File: src/rtl/blink_sequencer.sv
// LED playback controller: fetches colours 0..level-1 from pattern memory and blinks each for an on/off period.
// Optional macro BLINK_SPEEDUP_EN halves the on-time (minimum 1) once the latched level reaches 6.
module blink_sequencer #(
  parameter int ON_CYCLES  = 25000000,
  parameter int OFF_CYCLES = 12500000,
  parameter int CNT_W      = 26,
  parameter int ADDR_W     = 4
) (
  input  logic              clk,
  input  logic              reset,
  input  logic              start,
  input  logic [3:0]        level,
  output logic              mem_rd_en,
  output logic [ADDR_W-1:0] mem_addr,
  input  logic [1:0]        mem_rd_data,
  output logic [3:0]        led,
  output logic              busy,
  output logic              blinker_done
);

  typedef enum logic [2:0] {
    S_IDLE,
    S_FETCH,
    S_WAIT,
    S_ON,
    S_OFF,
    S_DONE
  } state_t;

  localparam logic [CNT_W-1:0] OFF_LOAD = CNT_W'(OFF_CYCLES - 1);
  localparam logic [CNT_W-1:0] ON_LOAD  = CNT_W'(ON_CYCLES - 1);
`ifdef BLINK_SPEEDUP_EN
  localparam int               ON_HALF       = (ON_CYCLES / 2 < 1) ? 1 : ON_CYCLES / 2;
  localparam logic [CNT_W-1:0] ON_LOAD_FAST  = CNT_W'(ON_HALF - 1);
`endif

  state_t            state_q, state_d;
  logic [ADDR_W:0]   idx_q, idx_d;
  logic [3:0]        lvl_q, lvl_d;
  logic [CNT_W-1:0]  cnt_q, cnt_d;
  logic [1:0]        colour_q, colour_d;

  logic [CNT_W-1:0]  on_load;
  logic [ADDR_W:0]   idx_inc;
  logic [ADDR_W:0]   lvl_ext;

  // idx carries one extra bit so that lvl=15 ends on 15 rather than wrapping
  assign idx_inc = idx_q + (ADDR_W+1)'(1);
  assign lvl_ext = (ADDR_W+1)'(lvl_q);

`ifdef BLINK_SPEEDUP_EN
  assign on_load = (lvl_q >= 4'd6) ? ON_LOAD_FAST : ON_LOAD;
`else
  assign on_load = ON_LOAD;
`endif

  always_ff @(posedge clk) begin
    if (!reset) begin
      state_q  <= S_IDLE;
      idx_q    <= '0;
      lvl_q    <= '0;
      cnt_q    <= '0;
      colour_q <= '0;
    end else begin
      state_q  <= state_d;
      idx_q    <= idx_d;
      lvl_q    <= lvl_d;
      cnt_q    <= cnt_d;
      colour_q <= colour_d;
    end
  end

  always_comb begin
    state_d  = state_q;
    idx_d    = idx_q;
    lvl_d    = lvl_q;
    cnt_d    = cnt_q;
    colour_d = colour_q;
    case (state_q)
      S_IDLE: begin
        if (start) begin
          lvl_d   = level;
          idx_d   = '0;
          state_d = (level == 4'd0) ? S_DONE : S_FETCH;
        end
      end
      S_FETCH: begin
        state_d = S_WAIT;
      end
      S_WAIT: begin
        colour_d = mem_rd_data;
        cnt_d    = on_load;
        state_d  = S_ON;
      end
      S_ON: begin
        if (cnt_q == '0) begin
          cnt_d   = OFF_LOAD;
          state_d = S_OFF;
        end else begin
          cnt_d = cnt_q - CNT_W'(1);
        end
      end
      S_OFF: begin
        if (cnt_q == '0) begin
          idx_d   = idx_inc;
          state_d = (idx_inc == lvl_ext) ? S_DONE : S_FETCH;
        end else begin
          cnt_d = cnt_q - CNT_W'(1);
        end
      end
      S_DONE: begin
        state_d = S_IDLE;
      end
      default: begin
        state_d = S_IDLE;
      end
    endcase
  end

  // Moore decode: outputs depend on registered state only
  always_comb begin
    mem_rd_en    = 1'b0;
    mem_addr     = '0;
    led          = 4'b0000;
    busy         = (state_q != S_IDLE);
    blinker_done = 1'b0;
    case (state_q)
      S_FETCH: begin
        mem_rd_en = 1'b1;
        mem_addr  = idx_q[ADDR_W-1:0];
      end
      S_ON:    led          = 4'b0001 << colour_q;
      S_DONE:  blinker_done = 1'b1;
      default: ;
    endcase
  end

endmodule

File: config.mk
export PLATFORM = ihp-sg13g2
export DESIGN_NAME = blink_sequencer
export DESIGN_NICKNAME = d
export VERILOG_FILES = /design/src/rtl/blink_sequencer.sv
export SDC_FILE = /design/constraint.sdc
export NUM_CORES = 1
export LEC_CHECK = 0
export ABC_AREA = 1
export BUFFER_PORTS_ARGS = -buffer_cell sg13g2_buf_1
export CAP_MARGIN = 40
export CORE_ASPECT_RATIO = 0.75
export CORE_MARGIN = 20
export CORE_UTILIZATION = 42
export CTS_BUF_LIST = sg13g2_buf_4
export DETAILED_ROUTE_END_ITERATION = 7
export GPL_ROUTABILITY_DRIVEN = 0
export PLACE_DENSITY = 0.7
export SYNTH_ARGS = -nofsm -noshare
export SYNTH_HDL_FRONTEND = slang
export SYNTH_SLANG_ARGS = --single-unit
File: constraint.sdc
create_clock -name clk -period 2.5 [get_ports clk]
set_clock_uncertainty 0.05 [all_clocks]
set_input_delay 0.25 -clock clk [delete_from_list [all_inputs] [get_ports clk]]
set_output_delay 0.25 -clock clk [all_outputs]
set_load 0.01 [all_outputs]
# Yosys cells after proc, flatten, opt, wreduce, memory -nomap -nowiden
# Cells that the tools add are included.
# totals
register_bits	40
input_bits	9
output_inout_bits	11
wordCells	44
# op_classes
n_addsub	2
n_eq_ne	10
n_shift	1
n_mux	16
n_reduce_logical	10
# op_table
operator	n
$pmux 26 s3	1
$mux 26	2
$logic_not 26->1	1
$sub 26x1->26 const B	1
$mux 3	5
$pmux 3 s5	1
$mux 5	2
$pmux 5 s2	1
$mux 4	2
$ne 2x2->1 const B	4
$eq 3x2->1 const B	2
$eq 3x3->1 const B	2
$reduce_and 3->1	2
$reduce_bool 3->1	2
$add 5x1->5 const B	1
$eq 5x4->1	1
$logic_not 4->1	1
$reduce_and 2->1	2
$shl 1x2->4 const A	1
$eq 3x1->1 const B	1
$logic_not 3->1	1
$mux 1	2
$reduce_bool 2->1	1

# Depth between registers and ports, before layout
# Gate-level depths: netlist of run 1.
# logic_depth
ltp_word	5
depth_mapped	12
mapped_depth_nobuf	12

# Least setup slack after synthesis of run 1
# Ideal clock, no wire load.
# synth_timing
path_kind	register to register
start	register cnt_q[0]
end	register cnt_q[2]
setup_time_ps	124
t_arrival_ps	1715
required_time_ps	2326
path_slack_ps	611
stages_incl_launch_ff	12
n_path_buf	1
synth_period_minus_slack_ps	1889
path_cell_list	dfrbpq_1 -> nor2_2 -> nand4_1 -> nor3_2 -> nand4_1 -> nor3_2 -> nand4_1 -> nand2_2 -> nand2_2 -> buf_4 -> nor2_1 -> nor3_1
# synth_between
elab_chain_cells	3
word_cells_on_any_way	7
classes_between	1 x add/sub; 1 x eq/ne; 3 x mux; 2 x reduce/logical
# synth_lines
element	line	source
start: declaration	40	logic [CNT_W-1:0] cnt_q, cnt_d;
start signal: assignment	68	cnt_q <= cnt_d;
$sub 26x1->26 / $logic_not 26->1 (equally long branches)	--	
$mux 26, or another cell as far along	104	if (cnt_q == '0) begin
$pmux 26 s3 / $reduce_and 2->1 (equally long branches)	--	
# Several ways; a longest one is shown, not always the timed one. The select of a mux whose other input is x is not followed.
# A chain may end at the register's enable or synchronous reset.

# Worst setup path in the final report of run 1
# layout_timing
start	register cnt_q[0]
end	register idx_q[1]
# layout_between
elab_chain_cells	3
# layout_lines
element	line	source
$logic_not 26->1	104	
$ne 2x2->1 (no line)	--	
$reduce_and 3->1 (no line)	--	
end signal: assignment	66	idx_q <= idx_d;
end: declaration	38	logic [ADDR_W:0] idx_q, idx_d;
# Every way passes these cells.

==> results.md, run 1 <==
* Status: finished clean
* Placed insts at 397
* Worst Path Arrival at 2.20 ns
* Area after DPL at 0.00488 mm²
* Syn Std Cell Area at 0.00441 mm²
* Clock period minus worst slack at 2.13 ns
* Tapcells at 0
* Via density at 5.50
* Worst relative slew slack at 0.876
* Chip height at 129 µm
* Cell area after layout at 0.00501 mm²
* Die ar. at 0.0204 mm²
* Hold Crit Class: input pin to flip-flop
* Slew Viols, Final at 0
* Post-route ant nets at 0
* # IOs at 20
* Total Wirelength at 7.97 mm
* H-tree lvl count at 3
* Final worst-path cycle share at 0.852
* Max Cap Violations at 0
* First-pass GRT wire length at 13.1 mm
* Largest fanout on the critical path at 6
* Crit Path Class: flip-flop to flip-flop
* Hpwl dp at 6.14 mm
* Synth Flop Type: dfrbpq_1
* Initial DRC count at 93
* Worst setup margin at 0.370 ns
* Synth Warn # at 1
* Synth top area share at 0.444
* CTS tree: done
* Final cell count without fillers at 406
* Number of global-route vias before repair at 2318
* Core area at 0.00982 mm²
* Max clock buf depth at 2
* Sequential cell area fraction in the yosys report at 0.444
* Max-fanout violation count at 0
* Pin count of the biggest net entering global routing at 9
* Post-CTS Resized at 0
* Post-CTS Setup Inserts at 0
* Yosys cell types at 22
* Setup WS pre-CTS at 0.386 ns
* DR WL/cell at 19.6 µm
* Diodes inserted at 0
* Synth Register Bits at 40
* Fin Hold WS at 0.172 ns
* Clk slew on worst S/H paths at 0.05 ns
* Syn_area_per_cell at 13.3 µm²
* RSZ-0062 raised after global routing: no
* Final #Nets at 417
* Synth cell count leaders: 67 x nand2_1, 46 x nand3_1, 40 x dfrbpq_1
* Row count at 22
* Inserted Clock Buffers at 9
* Router iterations before antenna repair at 4
* Hold-fix buffer count after cts at 0
* Starting density of the core at 0.449
* GRT Util Overall at 0.0569
* # clock sinks at 40
* Final core occ at 0.510
* Via Count at 2235
* Post-route setup TNS at 0 ns
* Cell taking the most area after synthesis: dfrbpq_1
* Standby leakage power at 313 nW
* Number of buffers inserted by port buffering at 19
* Initial antenna violation count at 0
* Max frequency at 469 MHz
* Peak supply drop at 19100 µV
* Area growth syn-to-layout at 13.6%
* Slew @ Worst Pin at 0.310 ns
* Top cells by area, synth: dfrbpq_1 44%, nand2_1 11%, nand3_1 9.5%
* Drt drc at 0
* Share of layout cells above drive strength 1 at 0.0345
* Power density over the cells at 517 mW/mm²
* CP Data Required Time at 2.57 ns
* Setup crit start kind: flip-flop
* Crit end category: flip-flop
* Setup violators final at 0
* Clk root buf: buf_4
* Die X at 158 µm
* Gate Count Post-Synth at 331
* Design Power at 2.59 mW
* Total grt overflow at 0
* Worst-skew pair later-pin latency at 0.24 ns
* Top-count cell post-synth: nand2_1
* Fin. Hold Viols at 0
-- logic make-up after synthesis --
group	count (synthesis)	share of synthesized area
flip-flops	40	0.444
XOR/XNOR	14	0.0461
other	1	0.00165
AND/OR/NAND/NOR	180	0.342
AO/OA/AOI/OAI	49	0.101
buffers and inverters	47	0.0650
-- cell usage in the layout, fill, tap and decap left out, drive strengths merged --
cell type | Yosys | routed
nand2b | 8 | 8
nor4 | 3 | 3
o21ai | 12 | 12
nor3 | 15 | 15
xor2 | 2 | 2
tiehi | 1 | 40
nand4 | 3 | 3
nand2 | 69 | 69
dfrbpq | 40 | 40
buf | 11 | 47
nand3 | 46 | 46
nor2b | 1 | 1
nor2 | 30 | 30
a21oi | 37 | 37
nand3b | 5 | 5
inv | 36 | 36
xnor2 | 12 | 12
-- state kept, by name, indices dropped and copies added (netlist names) --
name and cells:
cnt_q 26, idx_q 5, lvl_q 4, state_q 3, colour_q 2
-- per-layer routing --
layer	wire, µm	GRT usage	vias to the layer above
Metal1	-	-	1230
Metal2	4040	0.130	974
Metal3	3820	0.100	29
Metal4	105	0.000458	2
Metal5	2	0	-
-- path summary, 6_finish.rpt --
path / startpoint / depth (start not counted) / end / slack [ns]
min: mem_rd_data[1] / 3 / colour_q[1] / 0.17
min reg2reg: cnt_q[2] / 2 / cnt_q[2] / 0.26
max: cnt_q[0] / 12 / idx_q[1] / 0.37
max reg2reg: cnt_q[0] / 12 / idx_q[1] / 0.37
-- critical path, stage by stage (launching register included) --
cell,delay [ns]
dfrbpq_1,0.21
nor2_2,0.09
nand4_1,0.23
nor3_2,0.18
nand4_1,0.22
nor3_2,0.15
nand2_1,0.13
nor2_1,0.16
nand3_1,0.26
nand2_1,0.18
nand2_1,0.07
nand2_1,0.05
nor2_1,0.04
-- power by group --
group	total (mW)	switching (mW)	internal, mW
Clock	0.282	0.150	0.132
Sequential	1.25	0.103	1.15
Combinational	1.06	0.678	0.379
Total	2.59	0.931	1.66
-- cell type report --
| cell class | count | area [µm²] |
|---|---|---|
| multi-input combinational | 243 | 2160 |
| timing repair buffer | 38 | 276 |
| tie | 40 | 290 |
| inverter | 36 | 196 |
| fill | 596 | 4810 |
| clock buffer | 9 | 131 |
| sequential | 40 | 1960 |
(Power assumes the default switching activity.)
==> inputs of run 2 (changes only) <==
--- a/config.mk
+++ b/config.mk
@@ -14,7 +14,7 @@
 export CTS_BUF_LIST = sg13g2_buf_4
 export DETAILED_ROUTE_END_ITERATION = 7
 export GPL_ROUTABILITY_DRIVEN = 0
-export PLACE_DENSITY = 0.7
+export PLACE_DENSITY = 0.73
 export SYNTH_ARGS = -nofsm -noshare
 export SYNTH_HDL_FRONTEND = slang
 export SYNTH_SLANG_ARGS = --single-unit
==> constraint.sdc (replaced) <==
create_clock -name clk -period 1.76 [get_ports clk]
set_clock_uncertainty 0.05 [all_clocks]
set_input_delay 0.352 -clock clk [delete_from_list [all_inputs] [get_ports clk]]
set_output_delay 0.352 -clock clk [all_outputs]
set_load 0.01 [all_outputs]
==> results.md, run 2 (synthesized netlist as in run 1, its figures left out) <==
* Row count at 22
* Layout fillers at 582
* Biggest register: cnt_q
* Worst r2r src: cnt_q[0]
* Setup violators final at 22
* Standby leakage power at 293 nW
* Initial antenna violation count at 0
* Most common cell on crit path: nand4_1
* Clk root buf: buf_4
* Number of buffers inserted by port buffering at 19
* Worst relative slew slack at 0.903
* Register area at 0.00196 mm²
* Slew @ Worst Pin at 0.242 ns
* R2R depth at 13
* Via density at 5.34
* Biggest regs: cnt_q (26), idx_q (5), lvl_q (4)
* Initial DRC count at 137
* Area occupied by multi-input gates at 0.00221 mm²
* Final core occ at 0.550
* # IOs at 20
* Pin count of the biggest net entering global routing at 9
* Die X at 158 µm
* Final worst-path cycle share at 1.05
* Via Count at 2359
* Core area at 0.00982 mm²
* Clock period minus worst slack at 1.84 ns
* DR WL/cell at 19.0 µm
* Area after DPL at 0.00497 mm²
* Slew Viols, Final at 0
* Share of layout cells above drive strength 1 at 0.0905
* Max-fanout violation count at 0
* Power density over the cells at 738 mW/mm²
* Peak supply drop at 11600 µV
* Max frequency at 543 MHz
* Chip height at 129 µm
* Drt drc at 0
* Hold-fix buffer count after cts at 0
* WHS Endpoint: cnt_q[7]
* Number of global-route vias before repair at 2364
* Hold Crit Class: flip-flop to flip-flop
* Die ar. at 0.0204 mm²
* H-tree lvl count at 3
* Reg2reg end: cnt_q[24]
* Cell area after layout at 0.00540 mm²
* Commonest non-fill, non-tap cell in the layout: nand2_1
* Cell chain of the critical path: nor2_2 > nand4_1 > nor3_2 > nand4_1 > nor3_2 > nand4_1 > nand2_2 > buf_2 > buf_1 > buf_1 > nand3_1 > nand2_1 > nor2_1
* CP Data Required Time at 1.83 ns
* Starting density of the core at 0.449
* Final cell count without fillers at 442
* Worst hold path depth at 2
* Final #Nets at 446
* RSZ-0062 raised after global routing: yes
* Total grt overflow at 0
* Total Wirelength at 8.42 mm
* Worst-skew pair later-pin latency at 0.23 ns
* R2r setup slk at -0.08 ns
* Design Power at 3.98 mW
* Worst setup margin at -0.0827 ns
* Router iterations before antenna repair at 4
* Critical-path top delay cell: nand4_1
* CP max stage delay at 0.21 ns
* Tapcells at 0
* Placed insts at 408
* First-pass GRT wire length at 13.4 mm
* Setup crit start kind: flip-flop
* GRT Util Overall at 0.0579
* Largest fanout on the critical path at 5
* Diodes inserted at 0
* Most frequent cells in the layout: 60 x nand2_1, 56 x buf_1, 46 x nand3_1, 42 x inv_1, 40 x tiehi
* Hpwl dp at 6.14 mm
* Area growth syn-to-layout at 22.4%
* Worst Path Arrival at 1.91 ns
* Max clock buf depth at 2
* Status: complete, but fails checks
* Hold Crit Start: cnt_q[7]
* Crit end category: flip-flop
* Post-route ant nets at 0
* Inserted Clock Buffers at 9
* Max Cap Violations at 0
* Failing checks: negative setup slack
* # clock sinks at 40
* Clk slew on worst S/H paths at 0.05 ns
* Crit Path Class: flip-flop to flip-flop
* Setup WS pre-CTS at 0.0121 ns
* Largest register FFs at 26
* CTS tree: done
* Fin. Hold Viols at 0
[run 2: cell types whose count changed in the layout (fill, tap and decap cells not counted), moves of 4 or more]
cell | previous run | this run
buf_1 | 38 | 56
nand2_1 | 67 | 60
nand2_2 | 2 | 9
buf_2 | 0 | 6
inv_1 | 36 | 42
buf_8 | 0 | 4
[run 2: area by class of cell]
type	count	area share
multi-input cells	243	0.409
flip-flops and latches	40	0.364
repair buffers	67	0.106
tie cells	40	0.0538
inverters	36	0.0367
clock buffers	9	0.0242
clock inverters	7	0.00706
[run 2: where the power goes]
group	switching (mW)	internal, mW
registers	0.150	1.63
clock network	0.226	0.200
logic	1.05	0.723
total	1.43	2.55
[run 2: repair_timing]
item / in CTS / in global routing
setup buffers: 0 / 18
resized for setup: 1 / 26
gates cloned: 0 / 0
setup endpoints to repair: 3 / 30
pin swaps: 0 / 12
[run 2: routing by layer]
metal | up-vias | GRT usage | routed length, µm
Metal5 | - | 0 | 0
Metal4 | 0 | 0.000229 | 249
Metal3 | 44 | 0.0949 | 3630
Metal2 | 1021 | 0.142 | 4530
Metal1 | 1294 | - | -
[run 2: critical path, delay by kind of cell (launching register included)]
family | cells | cell delay (ns)
buffers and inverters | 3 | 0.25
and+or+nand+nor | 10 | 1.22
DFF | 1 | 0.20
[run 2: through the flow]
| stage | hold slack (ns) | setup TNS [ns] |
|---|---|---|
| floorplan | 0.224 | -2.46 |
| global placement | 0.246 | 0 |
| detailed placement | 0.251 | 0 |
| CTS | 0.264 | 0 |
| global route | 0.255 | -1.97 |
| finish | 0.259 | -0.518 |
[run 2: how the worst max path moves through the flow]
stage / start / slack [ns] / depth (start not counted) / endpoint
after floorplan: cnt_q[0] / -0.12 / 11 / cnt_q[2]
after global placement: cnt_q[10] / 0.10 / 8 / cnt_q[1]
after detailed placement: cnt_q[0] / 0.01 / 10 / cnt_q[4]
after CTS: cnt_q[0] / 0.002 / 11 / cnt_q[22]
after global routing: cnt_q[0] / -0.12 / 13 / cnt_q[24]
final: cnt_q[0] / -0.08 / 13 / cnt_q[24]
==> inputs of run 3 (changes only) <==
--- a/config.mk
+++ b/config.mk
@@ -5,7 +5,6 @@
 export SDC_FILE = /design/constraint.sdc
 export NUM_CORES = 1
 export LEC_CHECK = 0
-export ABC_AREA = 1
 export BUFFER_PORTS_ARGS = -buffer_cell sg13g2_buf_1
 export CAP_MARGIN = 40
 export CORE_ASPECT_RATIO = 0.75
@@ -14,7 +13,7 @@
 export CTS_BUF_LIST = sg13g2_buf_4
 export DETAILED_ROUTE_END_ITERATION = 7
 export GPL_ROUTABILITY_DRIVEN = 0
-export PLACE_DENSITY = 0.73
+export PLACE_DENSITY = 0.72
 export SYNTH_ARGS = -nofsm -noshare
 export SYNTH_HDL_FRONTEND = slang
 export SYNTH_SLANG_ARGS = --single-unit
==> results.md, run 3 <==
* Status: finished clean
* Post-CTS Setup Inserts at 0
* Hold Crit Class: input pin to flip-flop
* Total grt overflow at 0
* CP Data Required Time at 1.81 ns
* DR WL/cell at 22.1 µm
* Worst setup margin at 0.109 ns
* Synth Register Bits at 40
* Inserted Clock Buffers at 9
* Peak supply drop at 9170 µV
* Worst relative slew slack at 0.889
* GRT Util Overall at 0.0592
* Final worst-path cycle share at 0.938
* Number of buffers inserted by port buffering at 19
* Max-fanout violation count at 0
* Pin count of the biggest net entering global routing at 9
* Clock period minus worst slack at 1.65 ns
* Via Count at 2381
* Synth cell count leaders: 43 x o21ai_1, 40 x dfrbpq_1, 28 x a21oi_1
* Critical Path Start: cnt_q[13]
* Die X at 159 µm
* Diodes inserted at 0
* Simple-Gate Fraction of Synth Area at 0.303
* Row count at 22
* Commonest non-fill, non-tap cell in the layout: o21ai_1
* Top cells by area, synth: dfrbpq_1 44%, o21ai_1 8.7%, a21oi_1 5.7%
* Setup WS pre-CTS at 0.109 ns
* Slew Viols, Final at 0
* Max clock buf depth at 2
* Share of layout cells above drive strength 1 at 0.0514
* Placed insts at 378
* H-tree lvl count at 3
* Max Cap Violations at 0
* Clk root buf: buf_4
* Worst r2r src: cnt_q[13]
* Power density over the cells at 488 mW/mm²
* Post-CTS Resized at 0
* Standby leakage power at 314 nW
* Yosys cell types at 31
* Crit end category: flip-flop
* Tapcells at 0
* Drt drc at 0
* Synth Flop Type: dfrbpq_1
* Final cell count without fillers at 389
* Post-route ant nets at 0
* CTS tree: done
* Largest family of logic cells by synthesized area: simple AND/OR/NAND/NOR gates
* Sequential cell area fraction in the yosys report at 0.439
* Setup crit start kind: flip-flop
* Biggest register: cnt_q
* Starting density of the core at 0.453
* Post-synthesis compound-gate area fraction at 0.195
* R2r setup slk at 0.11 ns
* Max frequency at 606 MHz
* Final core occ at 0.516
* Final #Nets at 400
* Die ar. at 0.0206 mm²
* Area growth syn-to-layout at 14.0%
* Fin. Hold Viols at 0
* Router iterations before antenna repair at 4
* Hpwl dp at 6.61 mm
* Number of global-route vias before repair at 2409
* Mux share of post-synthesis cell area at 0
* Clk slew on worst S/H paths at 0.04 ns
* Cell taking the most area after synthesis: dfrbpq_1
* Slew @ Worst Pin at 0.279 ns
* Via density at 6.12
* Worst-skew pair later-pin latency at 0.24 ns
* Gate Count Post-Synth at 312
* Initial antenna violation count at 0
* Design Power at 2.48 mW
* Worst setup endpoint: cnt_q[14]
* R2R depth at 7
* Crit Path Class: flip-flop to flip-flop
* First-pass GRT wire length at 14.0 mm
* Top-count cell post-synth: o21ai_1
* Chip height at 129 µm
* Biggest regs: cnt_q (26), idx_q (5), lvl_q (4)
* Synth Warn # at 1
* Core area at 0.00986 mm²
* # IOs at 20
* Hold-fix buffer count after cts at 0
* Largest fanout on the critical path at 7
* Setup violators final at 0
* Total Wirelength at 8.59 mm
* Syn_area_per_cell at 14.3 µm²
* # clock sinks at 40
* Syn Std Cell Area at 0.00447 mm²
* Worst Path Arrival at 1.70 ns
* Synth top area share at 0.439
* Xor/xnor share of the synthesized area at 0.00975
* Initial DRC count at 125
* Most frequent cells in the layout: 43 x o21ai_1, 40 x dfrbpq_1, 40 x tiehi, 40 x buf_1, 28 x a21oi_1
* Reg2reg end: cnt_q[14]
* Largest register FFs at 26
run 3: layout make-up:
class / instances / area, µm²
clock buffers: 9 / 131
inverters: 19 / 103
flip-flops and latches: 40 / 1960
tie cells: 40 / 290
repair buffers: 44 / 337
fillers: 582 / 4770
multi-input cells: 237 / 2270
run 3: how the worst min path moves through the flow:
stage	startpoint	to	slack, ns	depth (start not counted)
after global placement	cnt_q[24]	cnt_q[24]	0.24	2
after global routing	mem_rd_data[0]	colour_q[0]	0.22	3
after detailed placement	cnt_q[25]	cnt_q[25]	0.24	2
after floorplan	cnt_q[25]	cnt_q[25]	0.22	2
after CTS	mem_rd_data[0]	colour_q[0]	0.22	3
final	mem_rd_data[0]	colour_q[0]	0.24	3
run 3: where the power goes:
part           internal, mW  switching (mW)  total (mW)
clock                 0.187           0.210       0.397
combinational         0.231           0.400       0.631
sequential             1.38          0.0708        1.45
total                  1.80           0.680        2.48
run 3: cells by family after synthesis:
group | after synthesis
compound gates | 88
xor+xnor | 3
buf+inv | 34
simple gates | 146
flops | 40
other cells | 1
run 3: per-stage QoR:
stage | setup TNS (ns) | hold slack, ns | area [µm²]
after global routing | -0.0115 | 0.217 | 5090
final | 0 | 0.238 | 5090
after detailed placement | 0 | 0.244 | 4940
after CTS | 0 | 0.223 | 5070
after global placement | 0 | 0.243 | 4940
after floorplan | 0 | 0.219 | 4750
run 3: per-layer routing:
layer,vias to the layer above,share of wire,track usage,routed length (µm)
Metal5,-,0,0,0
Metal4,0,0.033,0,284
Metal3,61,0.49,0.102,4220
Metal2,1065,0.48,0.139,4080
Metal1,1255,-,-,-
run 3: worst max-delay path: stages, from the launching register on:
cell and delay [ns]:
dfrbpq_1 0.20, nor3_1 0.21, nand4_1 0.31, nor3_2 0.18, buf_1 0.19, o21ai_1 0.09
a21oi_1 0.17, o21ai_1 0.11
